==> src/rtl/core_define.sv <==
// Shared definitions for the LSU load path: op-type and length codes,
// the load-merge state encoding, and small decode helpers.
`ifndef CORE_DEFINE_SV
`define CORE_DEFINE_SV

`define MEM_OP_TYPE_UNSIGNED 3'b100
`define MEM_LEN_BYTE         3'd1
`define MEM_LEN_HALF         3'd2
`define MEM_LEN_WORD         3'd4

package core_define;

  localparam logic [2:0] MEM_OP_TYPE_UNSIGNED = `MEM_OP_TYPE_UNSIGNED;
  localparam logic [2:0] MEM_LEN_BYTE         = `MEM_LEN_BYTE;
  localparam logic [2:0] MEM_LEN_HALF         = `MEM_LEN_HALF;
  localparam logic [2:0] MEM_LEN_WORD         = `MEM_LEN_WORD;

  typedef enum logic [1:0] {
    IDLE  = 2'd0,
    WAIT0 = 2'd1,
    WAIT1 = 2'd2,
    RESP  = 2'd3
  } load_state_e;

  // Any length code other than byte or half is a full word.
  function automatic logic [2:0] norm_len(input logic [2:0] len);
    if (len == MEM_LEN_BYTE || len == MEM_LEN_HALF) return len;
    return MEM_LEN_WORD;
  endfunction

  // A load needs a second word when its bytes run past the end of the first.
  function automatic logic is_two_beat(input logic [1:0] off, input logic [2:0] len);
    return ({2'b00, off} + {1'b0, len}) > 4'd4;
  endfunction

endpackage

`endif

==> src/rtl/core_ma_lsu_load_extend.sv <==
// Combinational merge of one or two read words into the addressed bytes,
// followed by truncation and sign/zero extension to 32 bits.
module core_ma_lsu_load_extend
  import core_define::*;
(
  input  logic [31:0] word0_i,
  input  logic [31:0] word1_i,
  input  logic [1:0]  off_i,
  input  logic [2:0]  len_i,
  input  logic [2:0]  op_type_i,
  output logic [31:0] data_o
);

  logic [31:0] merged;
  logic        is_unsigned;

  assign is_unsigned = (op_type_i == MEM_OP_TYPE_UNSIGNED);

  // Shift the two-word window down by the byte offset, then extend by length.
  // NOTE: every signal written here gets a value before any branch, so no latch is inferred.
  always_comb begin
    merged = 32'({word1_i, word0_i} >> {off_i, 3'b000});
    data_o = merged;
    case (len_i)
      MEM_LEN_BYTE: data_o = is_unsigned ? {24'b0, merged[7:0]}
                                         : {{24{merged[7]}}, merged[7:0]};
      MEM_LEN_HALF: data_o = is_unsigned ? {16'b0, merged[15:0]}
                                         : {{16{merged[15]}}, merged[15:0]};
      default:      data_o = merged;
    endcase
  end

endmodule

==> src/rtl/core_ma_lsu_load_merge.sv <==
// Read-response receiver for LSU loads: tracks the accepted read command,
// collects one or two in-order beats and produces the extended load result.
// Build option: CORE_LSU_LOAD_DATA_REG_EN registers the result and adds a RESP
// state; without it the result is presented combinationally with the final beat.
module core_ma_lsu_load_merge
  import core_define::*;
(
  input  logic        clk,
  input  logic        rest,
  input  logic [31:0] mem_addr,
  input  logic        mem_read,
  input  logic [2:0]  mem_op_type,
  input  logic [2:0]  mem_op_data_len,
  input  logic        avl_m0_read,
  input  logic        avl_m0_request_ready,
  input  logic [31:0] avl_m0_read_data,
  input  logic        avl_m0_read_data_valid,
  output logic        mem_load_busy,
  output logic [31:0] mem_load_data,
  output logic        mem_load_data_valid
);

  load_state_e state_q, state_d;
  logic [1:0]  off_q, off_d;
  logic [2:0]  len_q, len_d;
  logic [2:0]  type_q, type_d;
  logic        two_beat_q, two_beat_d;
  logic [31:0] buf0_q, buf0_d;

  logic        accept;
  logic        finish;
  logic [31:0] word0;
  logic [31:0] word1;
  logic [31:0] ext_data;

  // Only the byte offset within the word matters here.
  logic        unused_addr_bits;
  assign unused_addr_bits = ^mem_addr[31:2];

  assign accept = avl_m0_read && avl_m0_request_ready;

  // Next-state and capture logic; accepts outside IDLE and beats in IDLE are ignored.
  always_comb begin
    state_d    = state_q;
    off_d      = off_q;
    len_d      = len_q;
    type_d     = type_q;
    two_beat_d = two_beat_q;
    buf0_d     = buf0_q;
    finish     = 1'b0;
    case (state_q)
      IDLE: begin
        if (accept && mem_read) begin
          off_d      = mem_addr[1:0];
          len_d      = norm_len(mem_op_data_len);
          type_d     = mem_op_type;
          two_beat_d = is_two_beat(mem_addr[1:0], norm_len(mem_op_data_len));
          state_d    = WAIT0;
        end
      end
      WAIT0: begin
        if (avl_m0_read_data_valid) begin
          buf0_d = avl_m0_read_data;
          if (two_beat_q) state_d = WAIT1;
          else            finish  = 1'b1;
        end
      end
      WAIT1: begin
        if (avl_m0_read_data_valid) finish = 1'b1;
      end
      default: state_d = IDLE;
    endcase
    if (finish) begin
`ifdef CORE_LSU_LOAD_DATA_REG_EN
      state_d = RESP;
`else
      state_d = IDLE;
`endif
    end
  end

  // State and capture registers; reset discards any load in progress.
  // NOTE: sequential state uses non-blocking assignments so every register samples pre-edge values.
  always_ff @(posedge clk or negedge rest) begin
    if (!rest) begin
      state_q    <= IDLE;
      off_q      <= '0;
      len_q      <= '0;
      type_q     <= '0;
      two_beat_q <= 1'b0;
      buf0_q     <= '0;
    end else begin
      state_q    <= state_d;
      off_q      <= off_d;
      len_q      <= len_d;
      type_q     <= type_d;
      two_beat_q <= two_beat_d;
      buf0_q     <= buf0_d;
    end
  end

  // The live beat is word0 for the first beat and word1 for the second.
  assign word0 = (state_q == WAIT1) ? buf0_q : avl_m0_read_data;
  assign word1 = (state_q == WAIT1) ? avl_m0_read_data : 32'b0;

  core_ma_lsu_load_extend u_extend (
    .word0_i   (word0),
    .word1_i   (word1),
    .off_i     (off_q),
    .len_i     (len_q),
    .op_type_i (type_q),
    .data_o    (ext_data)
  );

  assign mem_load_busy = (state_q != IDLE);

`ifdef CORE_LSU_LOAD_DATA_REG_EN
  logic [31:0] data_q;

  // Hold the merged result from the final beat until the next load completes.
  always_ff @(posedge clk or negedge rest) begin
    if (!rest)       data_q <= '0;
    else if (finish) data_q <= ext_data;
  end

  assign mem_load_data_valid = (state_q == RESP);
  assign mem_load_data       = data_q;
`else
  assign mem_load_data_valid = finish;
  assign mem_load_data       = finish ? ext_data : 32'b0;
`endif

endmodule

==> config.mk <==
export PLATFORM = asap7
export DESIGN_NAME = core_ma_lsu_load_merge
export DESIGN_NICKNAME = d
export VERILOG_FILES = /design/src/rtl/core_define.sv /design/src/rtl/core_ma_lsu_load_extend.sv /design/src/rtl/core_ma_lsu_load_merge.sv
export SDC_FILE = /design/constraint.sdc
export NUM_CORES = 1
export LEC_CHECK = 0
export BUFFER_PORTS_ARGS = -buffer_cell BUFx2_ASAP7_75t_R
export CORE_MARGIN = 2
export CORE_UTILIZATION = 35
export CORNER = BC
export CTS_CLUSTER_SIZE = 24
export DETAILED_ROUTE_END_ITERATION = 6
export SYNTH_ARGS = -nofsm -noshare
export SYNTH_HDL_FRONTEND = slang
export SYNTH_HIERARCHICAL = 1
export SYNTH_MINIMUM_KEEP_SIZE = 0
export SYNTH_SLANG_ARGS = --single-unit
==> constraint.sdc <==
# times in ps, capacitances in fF
create_clock -name clk -period 305 [get_ports clk]
set_clock_uncertainty 20 [all_clocks]
set_input_delay 30.5 -clock clk [delete_from_list [all_inputs] [get_ports clk]]
set_output_delay 30.5 -clock clk [all_outputs]
set_load 1 [all_outputs]
# [After elaboration in Yosys (flattened, before gate mapping)]
# Cells that the tools add are included.
[totals] ff_bits=43 out_inout_bits=34 word_cells=50
[classes] addsub=1 magnitude_cmp=1 n_eq_ne=11 shift=1 mux=22 reduce_logical=8
[ops] operator="two-way mux 32 bit" count=5
[ops] operator="case mux 32 bit (2 select lines)" count=1
[ops] operator=">> shifter 64 x 5 -> 32 bit" count=1
[ops] operator="two-way mux 3 bit" count=4
[ops] operator="inequality test 3 bit, second input constant" count=3
[ops] operator="two-way mux 2 bit" count=4
[ops] operator="== test 3 x 1 -> 1 bit, second input constant" count=2
[ops] operator="== test 3 x 2 -> 1 bit, second input constant" count=2
[ops] operator="two-way mux 1 bit" count=6
[ops] operator="case mux 2 bit (3 select lines)" count=1
[ops] operator="adder 2 x 3 -> 4 bit" count=1
[ops] operator="greater-than comparator 4 x 3 -> 1 bit, second input constant" count=1
[ops] operator="AND reduction 2 bit" count=2
[ops] operator="AND reduction 4 bit" count=1
[ops] operator="== test 3 bit, second input constant" count=1
[ops] operator="== test 2 x 1 -> 1 bit, second input constant" count=1
[ops] operator="== test 2 bit, second input constant" count=1
[ops] operator="logical AND 1 bit" count=2
[ops] operator="zero test 2 bit" count=1
[ops] operator="inequality test 2 bit, second input constant" count=1
[ops] operator="case mux 1 bit (2 select lines)" count=1
[ops] operator="nonzero test 2 bit" count=1
[ops] operator="logical OR 1 bit" count=1

# [Depth between registers and ports, before layout]
# Gate-level depths: netlist of run 1.
[logic_depth] ltp_word=10 mapped_depth=11 mapped_depth_nobuf=9

# [Modules after synthesis]
# Netlist of run 1, hierarchy kept.
[modules_own_cells] module="core_ma_lsu_load_merge" n_inst=1 cells_each=305 area_each_um2=41.830
[modules_own_cells] module="core_ma_lsu_load_extend" n_inst=1 cells_each=217 area_each_um2=22.074

# [Least setup slack after synthesis of run 1]
# No wires, ideal clock.
[synth_timing] path_kind="register to output" start="reg state_q[1]" end="out mem_load_data[21]" arrival_ps=260.7 setup_slack_ps=-6.2 stages_incl_launch_ff=12 path_cell_list="DFFASRHQNx1 -> INVx4 -> NAND2x2 -> BUFx6f -> NOR2x1 -> AO21x1 -> AND2x2 -> AO211x2 -> AND5x2 -> BUFx6f -> OR3x2 -> AND2x4"
[synth_between] elab_chain_len=6 word_cells_on_any_way=10
[synth_rtl] element="from (decl)" line_no="core_ma_lsu_load_merge.sv:23" text="load_state_e state_q, state_d;"
[synth_rtl] element="from (signal assigned)" line_no="core_ma_lsu_load_merge.sv:93" text="state_q <= state_d;"
[synth_rtl] element="== test 2 bit *" line_no="core_ma_lsu_load_merge.sv:103" text="assign word0 = (state_q == WAIT1) ? buf0_q : avl_m0_read_data;"
[synth_rtl] element="two-way mux 32 bit *" line_no="core_ma_lsu_load_merge.sv:103"
[synth_rtl] element="net word0[23]" line_no="core_ma_lsu_load_merge.sv:32" text="logic [31:0] word0;"
[synth_rtl] element=">> shifter 64 x 5 -> 32 bit *" line_no="core_ma_lsu_load_extend.sv:22" text="merged = 32'({word1_i, word0_i} >> {off_i, 3'b000});"
[synth_rtl] element="two-way mux 32 bit (on tied branches)" line_no="core_ma_lsu_load_extend.sv:27, core_ma_lsu_load_extend.sv:25"
[synth_rtl] element="case mux 32 bit (2 select lines) *" line_no="core_ma_lsu_load_extend.sv:24" text="case (len_i)"
[synth_rtl] element="net ext_data[21]" line_no="core_ma_lsu_load_merge.sv:34" text="logic [31:0] ext_data;"
[synth_rtl] element="two-way mux 32 bit *" line_no="core_ma_lsu_load_merge.sv:130" text="assign mem_load_data = finish ? ext_data : 32'b0;"
[synth_rtl] element="to (decl)" line_no="core_ma_lsu_load_merge.sv:19" text="output logic [31:0] mem_load_data,"
# Mark *: on every way through the listed nets, which the timed path passes. The rest lies on a longest branch.

# [Worst setup path in the final report of run 1]
[layout_timing] start="reg state_q[1]" end="out mem_load_data[22]"
# The elaborated chain is that of the path after synthesis.

==> results of run 1 <==
==> cell type report <==
class,instances,area (sq um)
clock buffers,7,0.919
clock inverters,1,0.0729
fillers,932,94.2
inverters,49,2.27
multi-input cells,379,41.3
flip-flops and latches,43,16.3
well taps,98,2.86
tie cells,43,1.88
repair buffers,183,16.7
==> sequential cells by signal (all words and copies together) (netlist names) <==
name / flops
state_q: 2
two_beat_q: 1
type_q: 3
off_q: 2
buf0_q: 32
len_q: 3
==> per-stage QoR <==
stage | utilization, % | hold WS, ps | cell area (sq um)
finish | 46.6 | 0.717 | 82.3
floorplan | - | -6.40 | 65.1
global placement | 39.8 | 20.1 | 70.3
CTS | 46.2 | 0.444 | 81.6
global route | 46.6 | 0.0947 | 82.3
detailed placement | 39.8 | 20.5 | 70.3
==> worst max path at each step <==
stage                           from                 to  slack [ps]
after floorplan           state_q[1]  mem_load_data[21]        -0.5
after global placement    state_q[1]  mem_load_data[29]           9
after detailed placement  state_q[1]  mem_load_data[22]           7
after CTS                 state_q[1]  mem_load_data[26]         -27
after global routing      state_q[1]  mem_load_data[14]         -39
final                     state_q[1]  mem_load_data[22]         -28
==> what timing repair did <==
item / 4_1_cts / 5_1_grt
hold endpoints to repair: 67 / 5
pin swaps: 29 / 5
setup endpoints to repair: 31 / 32
setup buffers: 12 / 1
hold buffers: 75 / 1
gates resized for setup: 80 / 9
cloned: 4 / 0
==> routing by layer <==
layer | vias to the layer above | GRT usage [%] | routed length [microns]
M1 | 2079 | - | -
M2 | 2850 | 15.8 | 673
M3 | 295 | 11.8 | 724
M4 | 47 | 1.44 | 158
M5 | 0 | 1.74 | 58
M6 | 0 | 0 | 0
M7 | - | 0 | 0
==> power breakdown <==
group / total, mW / leakage (nW) / switching [mW] / internal (mW)
logic: 0.729 / 45.9 / 0.353 / 0.376
clock network: 0.152 / 0.810 / 0.0741 / 0.0779
registers: 0.340 / 4.91 / 0.0583 / 0.282
total: 1.22 / 51.6 / 0.485 / 0.736
==> tightest hold or removal path: stages <==
cell	delay, ps
BUFx2	10
BUFx2	12
AND2x2	13
AO21x1	12
==> impl_metrics.yaml, run 1 <==
pwr:
  peakVddDrop_mv: 3.73
  power.leakage_nw: 51.6
  powerDensity_nw_per_um2: 14800
  power_mw: 1.22
detailed_routing:
  drt-pass1-iter-count: 4
  detail-route-antenna-nets: 0
  num_vias: 5271
  drc_errors_left: 0
  drt-total-wl_microns: 1620
  vias_per_cell: 6.56
  detailed_route_wire_length_per_cell_microns: 2.01
  drt_iter0_markers: 123
worst_setup_path:
  timing.critical_path.depth: 11
  regToRegSetupSlack_ps: 52
  reg2regPathDepth: 5
  worst_setup_path_end_kind: "output port"
  critical_path.n_buffers_inverters: 3
  worst-endpoint-arrival_ps: 282
  timing.critical_path.fanout_max: 8
  rr_startpoint: "state_q[0]"
  worst_setup_path_start_kind: "flop"
  cp_data_required_time_ps: 255
  category_of_the_critical_setup_timing_path: "reg -> out"
  critPathTopFamily: "simple AND/OR/NAND/NOR gates"
  max_stage_delay_ps: 52
  crit_path_top_delay_cell: "DFFASRHQNx1"
  crit_chain: "INVx4 -> NAND2x2 -> BUFx6f -> NOR2x1 -> AO21x1 -> AND2x2 -> AO211x2 -> AND5x2 -> OR3x2 -> AND2x4 -> BUFx6f"
  critical_path.most_common_cell: "BUFx6f"
  timing.rr.end: "buf0_q[5]"
die:
  floorplan.die.height_microns: 17.4
  floorplan.rows: 49
  initial_utilization_pct: 35.8
  design.portCount: 110
  core_area_sq_um: 176
  fp.dieArea_sq_um: 304
  dieWidth_microns: 17.4
placed_design:
  numPortBuffers: 79
  dp_slack_ps: 7.22
  routabilityCongestion: 0.562
  dpl.hpwl_microns: 1180
  place_inst: 702
worst_hold_path:
  holdPathStages: 4
  worstHoldEndpoint: "type_q[0]"
  hold_path_class: "in -> reg"
  hold_start: "mem_op_type[0]"
logic_synthesis:
  syn_avg_cell_area_sq_um: 0.123
  synth_cells: 514
  syn-cell-area_sq_um: 63.2
  synth.yosys.warnings: 33
timing:
  final_critical_path_setup_slack_ps: -27.8
  timing_worst_slew_pin_value_ps: 170
  finalMaxSlewViolations: 0
  setup_viol: 31
  hold_violations: 0
  slew_headroom_pct: 46.7
  clock.fmax_ghz: 3.00
  setup-tns-final_ps: -688
  rsz0062_at_grt: "true"
  min_period_over_period_pct: 109
  layout_min_cycle_time_ps: 333
cells_and_area:
  mostFrequentLayoutCells: "BUFx2, NOR2x1, AO21x1"
  post_layout_nonfiller_instances: 803
  num-nets-final: 780
  layout-drive-gt1-share_pct: 51.5
  most_common_library_cell_in_the_layout_ignoring_fill_and_taps: "BUFx2"
  areaGrowthSynthToFinish_pct: 30.2
  n_antenna_cell: 0
global_routing:
  globalRouteTotalUtil_pct: 6.32
  grt_pass1_vias: 4824
  grt_remaining_overflow: 0
  grt_max_degree: 66
  grt_first_pass_wirelength_microns: 2510
job:
  drv_cap: 0
clock_tree:
  clock_path_buffers: 2
  clock-sinks: 43
  cts-htree-levels: 2
  cts_buffers: 5
  insertion_delay_ps: 43
  clkTransAtPathRegs_ps: 19
  cts_tree: "done"
  cts_root_buffer: "BUFx4"
run_status:
  failed_checks: "negative setup slack"
  outcome: "finished, violations left"
Power figures use the tool's default switching activity.
==> inputs of run 2 (changes only) <==
--- a/config.mk
+++ b/config.mk
@@ -6,11 +6,14 @@
 export NUM_CORES = 1
 export LEC_CHECK = 0
 export BUFFER_PORTS_ARGS = -buffer_cell BUFx2_ASAP7_75t_R
+export CELL_PAD_IN_SITES_DETAIL_PLACEMENT = 0
+export CELL_PAD_IN_SITES_GLOBAL_PLACEMENT = 1
 export CORE_MARGIN = 2
 export CORE_UTILIZATION = 35
 export CORNER = BC
 export CTS_CLUSTER_SIZE = 24
 export DETAILED_ROUTE_END_ITERATION = 6
+export PLACE_DENSITY = 0.7
 export SYNTH_ARGS = -nofsm -noshare
 export SYNTH_HDL_FRONTEND = slang
 export SYNTH_HIERARCHICAL = 1
==> run 2 against run 1 <==
Against the previous run:
- the flow still finishes with violations (negative setup slack)
- die area stayed put
- non-clock buffer count is 5 lower
- utilization is 1.9 points lower
- via count is 2.9% lower
- clock power is 22% lower
- combinational power is 5.9% lower
- global-route usage is 0.18 points lower
- worst setup slack better by 0.16 ps
- critical path depth is 1 higher
- total power is 6.4% lower
- wire length is 2.8% lower
- final cell count is 0.62% lower
- critical path type unchanged
- critical endpoint is now mem_load_data[19]
==> impl_metrics.yaml, run 2 (synthesis results as in run 1) <==
run_status:
  outcome: "finished, violations left"
  failed_checks: "negative setup slack"
die:
  floorplan.rows: 49
  fp.dieArea_sq_um: 304
  dieWidth_microns: 17.4
  core_area_sq_um: 176
  design.portCount: 110
  initial_utilization_pct: 35.8
  floorplan.die.height_microns: 17.4
detailed_routing:
  drt-total-wl_microns: 1570
  detail-route-antenna-nets: 0
  drc_errors_left: 0
  drt-pass1-iter-count: 3
  detail_route.wirelength.m2_microns: 684
  drt_iter0_markers: 155
  num_vias: 5118
  detailed_route_wire_length_per_cell_microns: 1.97
  vias_per_cell: 6.41
  m3_length_microns: 693
  m4_length_microns: 139
timing:
  clock.fmax_ghz: 3.01
  hold_violations: 0
  finalMaxSlewViolations: 0
  min_period_over_period_pct: 109
  rsz0062_at_grt: "true"
  timing_worst_slew_pin_value_ps: 159
  layout_min_cycle_time_ps: 333
  setup_viol: 31
  final_critical_path_setup_slack_ps: -27.7
  slew_headroom_pct: 50.3
worst_hold_path:
  worstHoldEndpoint: "type_q[2]"
  hold_path_class: "in -> reg"
  hold_start: "mem_op_type[2]"
  holdPathStages: 4
clock_tree:
  cts_buffers: 5
  clock_path_buffers: 2
  clkTransAtPathRegs_ps: 19
  cts_root_buffer: "BUFx4"
  insertion_delay_ps: 43
  cts-htree-levels: 2
  cts_tree: "done"
  clock-sinks: 43
worst_setup_path:
  cp_data_required_time_ps: 255
  worst-endpoint-arrival_ps: 282
  timing.critical_path.fanout_max: 15
  reg2regPathDepth: 5
  regToRegSetupSlack_ps: 56
  rr_startpoint: "state_q[0]"
  worst_setup_path_end_kind: "output port"
  category_of_the_critical_setup_timing_path: "reg -> out"
  worst_setup_path_start_kind: "flop"
  timing.rr.end: "buf0_q[14]"
cells_and_area:
  reg.largest.list: "buf0_q x32, len_q x3, type_q x3"
  mostFrequentLayoutCells: "BUFx2, NOR2x1, AO21x1"
  areaGrowthSynthToFinish_pct: 24.9
  layout-drive-gt1-share_pct: 48.9
  most_common_library_cell_in_the_layout_ignoring_fill_and_taps: "BUFx2"
  max_flop_register: "buf0_q"
  post_layout_nonfiller_instances: 798
  max_reg_flops: 32
  n_fill_cell: 979
  num-nets-final: 775
  n_antenna_cell: 0
placed_design:
  routabilityCongestion: 0.571
  dpl.hpwl_microns: 1220
  place_inst: 704
  numPortBuffers: 79
  dp_slack_ps: 1.34
global_routing:
  grt_remaining_overflow: 0
  globalRouteTotalUtil_pct: 6.14
  grt_max_degree: 71
  grt_pass1_vias: 4764
  grt_first_pass_wirelength_microns: 2470
pwr:
  power.leakage_nw: 46.1
  powerDensity_nw_per_um2: 14500
  power_mw: 1.14
  peakVddDrop_mv: 3.28
job:
  drv_cap: 0
## run 2: worst max-delay path: stages, from the launching register on
cell,delay (ps)
DFFASRHQNx1,52
INVx4,9
NAND2x2,17
BUFx6f,19
BUFx12f,16
NOR2x1,8
AO21x1,20
INVx1,9
OA211x2,20
AOI211x1,10
OR3x1,27
AND2x4,16
BUFx2,13
## run 2: through the flow
| stage | hold slack, ps | TNS, ps | instance area (sq um) | util [%] |
|---|---|---|---|---|
| floorplan | -6.40 | -4.62 | 65.1 | - |
| global placement | 19.9 | 0 | 70.6 | 40.0 |
| detailed placement | 20.1 | 0 | 70.6 | 40.0 |
| CTS | 1.05 | -711 | 78.7 | 44.6 |
| global route | 0.921 | -985 | 79.0 | 44.7 |
| finish | 1.71 | -676 | 79.0 | 44.7 |
## run 2: final cells by class
cell class / count / area (sq um) / area share, %
tap: 98 / 2.86 / 3.62
sequential: 43 / 16.3 / 20.6
timing repair buffer: 178 / 14.4 / 18.3
clock inverter: 2 / 0.146 / 0.185
inverter: 49 / 2.27 / 2.88
clock buffer: 6 / 0.583 / 0.739
tie: 43 / 1.88 / 2.38
multi-input combinational: 379 / 40.5 / 51.3
## run 2: timing repair
| item | CTS | global route |
|---|---|---|
| setup endpoints to repair | 31 | 31 |
| cloned | 3 | 0 |
| resized for setup | 24 | 1 |
| hold buffers | 77 | 0 |
| pin swaps | 12 | 2 |
| endpoints found under the hold margin | 63 | 0 |
| setup buffers | 3 | 3 |
## run 2: worst max path at each step
stage                         to        from  slack [ps]
6_report       mem_load_data[19]  state_q[1]         -28
3_3_place_gp    mem_load_data[9]  state_q[1]           3
3_5_place_dp   mem_load_data[11]  state_q[1]           1
4_1_cts        mem_load_data[19]  state_q[1]         -27
5_1_grt        mem_load_data[20]  state_q[1]         -38
2_1_floorplan  mem_load_data[21]  state_q[1]        -0.5
## run 2: layer usage
layer | global-route usage [%] | part of all wire, % | vias to the layer above
M7 | 0 | 0 | -
M6 | 0 | 0 | 0
M5 | 1.54 | 3.4 | 0
M4 | 1.59 | 8.8 | 42
M3 | 11.4 | 44 | 243
M2 | 15.3 | 44 | 2764
M1 | - | - | 2069
## run 2: where the power goes
part           switching, mW  internal (mW)
Clock                 0.0722         0.0471
Sequential            0.0562          0.282
Combinational          0.336          0.350
Total                  0.465          0.679
==> inputs of run 3 (changes only) <==
--- a/config.mk
+++ b/config.mk
@@ -5,6 +5,7 @@
 export SDC_FILE = /design/constraint.sdc
 export NUM_CORES = 1
 export LEC_CHECK = 0
+export ABC_AREA = 1
 export BUFFER_PORTS_ARGS = -buffer_cell BUFx2_ASAP7_75t_R
 export CELL_PAD_IN_SITES_DETAIL_PLACEMENT = 0
 export CELL_PAD_IN_SITES_GLOBAL_PLACEMENT = 1
==> run 3 against run 2 <==
Against the previous run:
- the run still ends with negative setup slack unresolved
- worst setup slack improved by 1.3 ps
- synthesized area is 8.8% higher
- sequential cell count stayed put
- global-route usage rose by 0.085 points
- fmax increased by 0.39%
- utilization increased by 1.0 points
- first-iteration DRC count decreased by 25%
- clock power grew 21%
- wire length is 9.0% higher
- combinational power up 100%
- register-to-register slack better by 12 ps
- critical path type unchanged
- largest cell class unchanged
- highest routed layer unchanged
==> impl_metrics.yaml, run 3 <==
detailed_routing:
  vias_per_cell: 6.26
  detail-route-antenna-nets: 0
  drc_errors_left: 0
  drt_iter0_markers: 117
  drt-pass1-iter-count: 2
  detail_route.wirelength.m2_microns: 741
  m3_length_microns: 769
  num_vias: 5444
  m4_length_microns: 152
  drt-total-wl_microns: 1710
  highest-signal-layer: "M5"
  detailed_route_wire_length_per_cell_microns: 1.97
cells_and_area:
  reg.largest.list: "buf0_q x32, len_q x3, type_q x3"
  max_reg_flops: 32
  layout-drive-gt1-share_pct: 38.7
  post_layout_nonfiller_instances: 870
  n_antenna_cell: 0
  max_flop_register: "buf0_q"
  areaGrowthSynthToFinish_pct: 27.7
  mostFrequentLayoutCells: "BUFx2, NOR2x1, NAND2x1"
  most_common_library_cell_in_the_layout_ignoring_fill_and_taps: "BUFx2"
  num-nets-final: 843
clock_tree:
  insertion_delay_ps: 43
  cts_buffers: 5
  clock_path_buffers: 2
  clock-sinks: 43
  cts_tree: "done"
  cts_root_buffer: "BUFx4"
  cts-htree-levels: 2
  clkTransAtPathRegs_ps: 19
die:
  floorplan.rows: 51
  core_area_sq_um: 192
  dieWidth_microns: 18.0
  floorplan.die.height_microns: 18.0
  fp.dieArea_sq_um: 325
  design.portCount: 110
  initial_utilization_pct: 35.8
worst_setup_path:
  timing.critical_path.fanout_max: 8
  crit_path_top_delay_cell: "DFFASRHQNx1"
  critical_path.most_common_cell: "BUFx6f"
  crit_chain: "NAND2x2 -> BUFx6f -> NOR2x2 -> AO21x2 -> NAND2x2 -> AOI21x1 -> OAI21x1 -> BUFx6f -> OAI21x1 -> AND2x4 -> BUFx6f"
  rr_startpoint: "state_q[0]"
  worst_setup_path_end_kind: "output port"
  critPathTopFamily: "compound AO/OA/AOI/OAI gates"
  cp_data_required_time_ps: 255
  worst-endpoint-arrival_ps: 281
  category_of_the_critical_setup_timing_path: "reg -> out"
  worst_setup_path_start_kind: "flop"
  regToRegSetupSlack_ps: 68
  timing.rr.end: "buf0_q[4]"
  max_stage_delay_ps: 53
  critical_path.n_buffers_inverters: 3
  reg2regPathDepth: 7
timing:
  final_critical_path_setup_slack_ps: -26.4
  slew_headroom_pct: 51.2
  min_period_over_period_pct: 109
  clock.fmax_ghz: 3.02
  setup_viol: 31
  finalMaxSlewViolations: 0
  hold_violations: 0
  layout_min_cycle_time_ps: 331
  rsz0062_at_grt: "true"
  timing_worst_slew_pin_value_ps: 156
global_routing:
  grt_max_degree: 52
  grt_pass1_vias: 4990
  grt_remaining_overflow: 0
  grt_first_pass_wirelength_microns: 2650
  globalRouteTotalUtil_pct: 6.22
logic_synthesis:
  syn_avg_cell_area_sq_um: 0.121
  synth_cells: 568
  syn-cell-area_sq_um: 68.8
  synth.yosys.warnings: 33
pwr:
  powerDensity_nw_per_um2: 22400
  power.leakage_nw: 54.2
  peakVddDrop_mv: 6.40
  power_mw: 1.97
worst_hold_path:
  hold_start: "mem_op_type[2]"
  worstHoldEndpoint: "type_q[2]"
  hold_path_class: "in -> reg"
  holdPathStages: 5
placed_design:
  dpl.hpwl_microns: 1290
  numPortBuffers: 79
  place_inst: 762
  routabilityCongestion: 0.554
run_status:
  failed_checks: "negative setup slack"
  outcome: "finished, violations left"
job:
  drv_cap: 0
[run 3: layout make-up]
class	instances	area [sq um]
inverters	26	1.33
multi-input cells	451	46.8
fillers	1036	104
well taps	102	2.97
clock buffers	8	0.933
flip-flops and latches	43	16.3
tie cells	43	1.88
repair buffers	197	17.6
[run 3: metal layers]
| metal | GRT usage, % | vias to the layer above |
|---|---|---|
| M2 | 16.0 | 2948 |
| M5 | 1.44 | 0 |
| M7 | 0 | - |
| M6 | 0 | 0 |
| M1 | - | 2195 |
| M3 | 11.4 | 256 |
| M4 | 1.52 | 45 |
[run 3: worst max path at each step]
stage	startpoint	end	cells after the start
floorplan	state_q[1]	mem_load_data[21]	12
global placement	state_q[1]	mem_load_data[29]	11
detailed placement	state_q[1]	mem_load_data[18]	11
CTS	state_q[1]	mem_load_data[24]	12
global route	state_q[0]	mem_load_data[21]	11
finish	state_q[0]	mem_load_data[13]	11
[run 3: timing repair]
action                     in CTS  in global routing
hold endpoints to repair       55                  5
gates resized for setup        36                 51
setup endpoints to repair      32                 33
setup buffers                   9                 10
pin swaps                      14                 20
hold buffers                   76                  1
cloned                          1                  4
[run 3: per-stage QoR]
stage	hold slack (ps)	TNS [ps]	area (sq um)	utilization [%]	worst slack, ps
2_1_floorplan	-6.40	-142	70.9	-	-8.42
3_3_place_gp	18.0	0	76.5	39.9	12.2
3_5_place_dp	18.9	0	76.5	39.9	10.7
4_1_cts	0.973	-682	84.9	44.3	-28.5
5_1_grt	1.51	-968	87.8	45.8	-38.0
6_report	2.31	-642	87.8	45.8	-26.4
[run 3: tightest hold or removal path, stage by stage]
cell	delay, ps
BUFx2	10
BUFx2	12
BUFx2	12
NAND2x1	8
OAI21x1	6
[run 3: power by group]
part	internal [mW]	total [mW]	switching, mW
Combinational	0.636	1.39	0.749
Clock	0.0730	0.144	0.0708
Sequential	0.348	0.442	0.0942
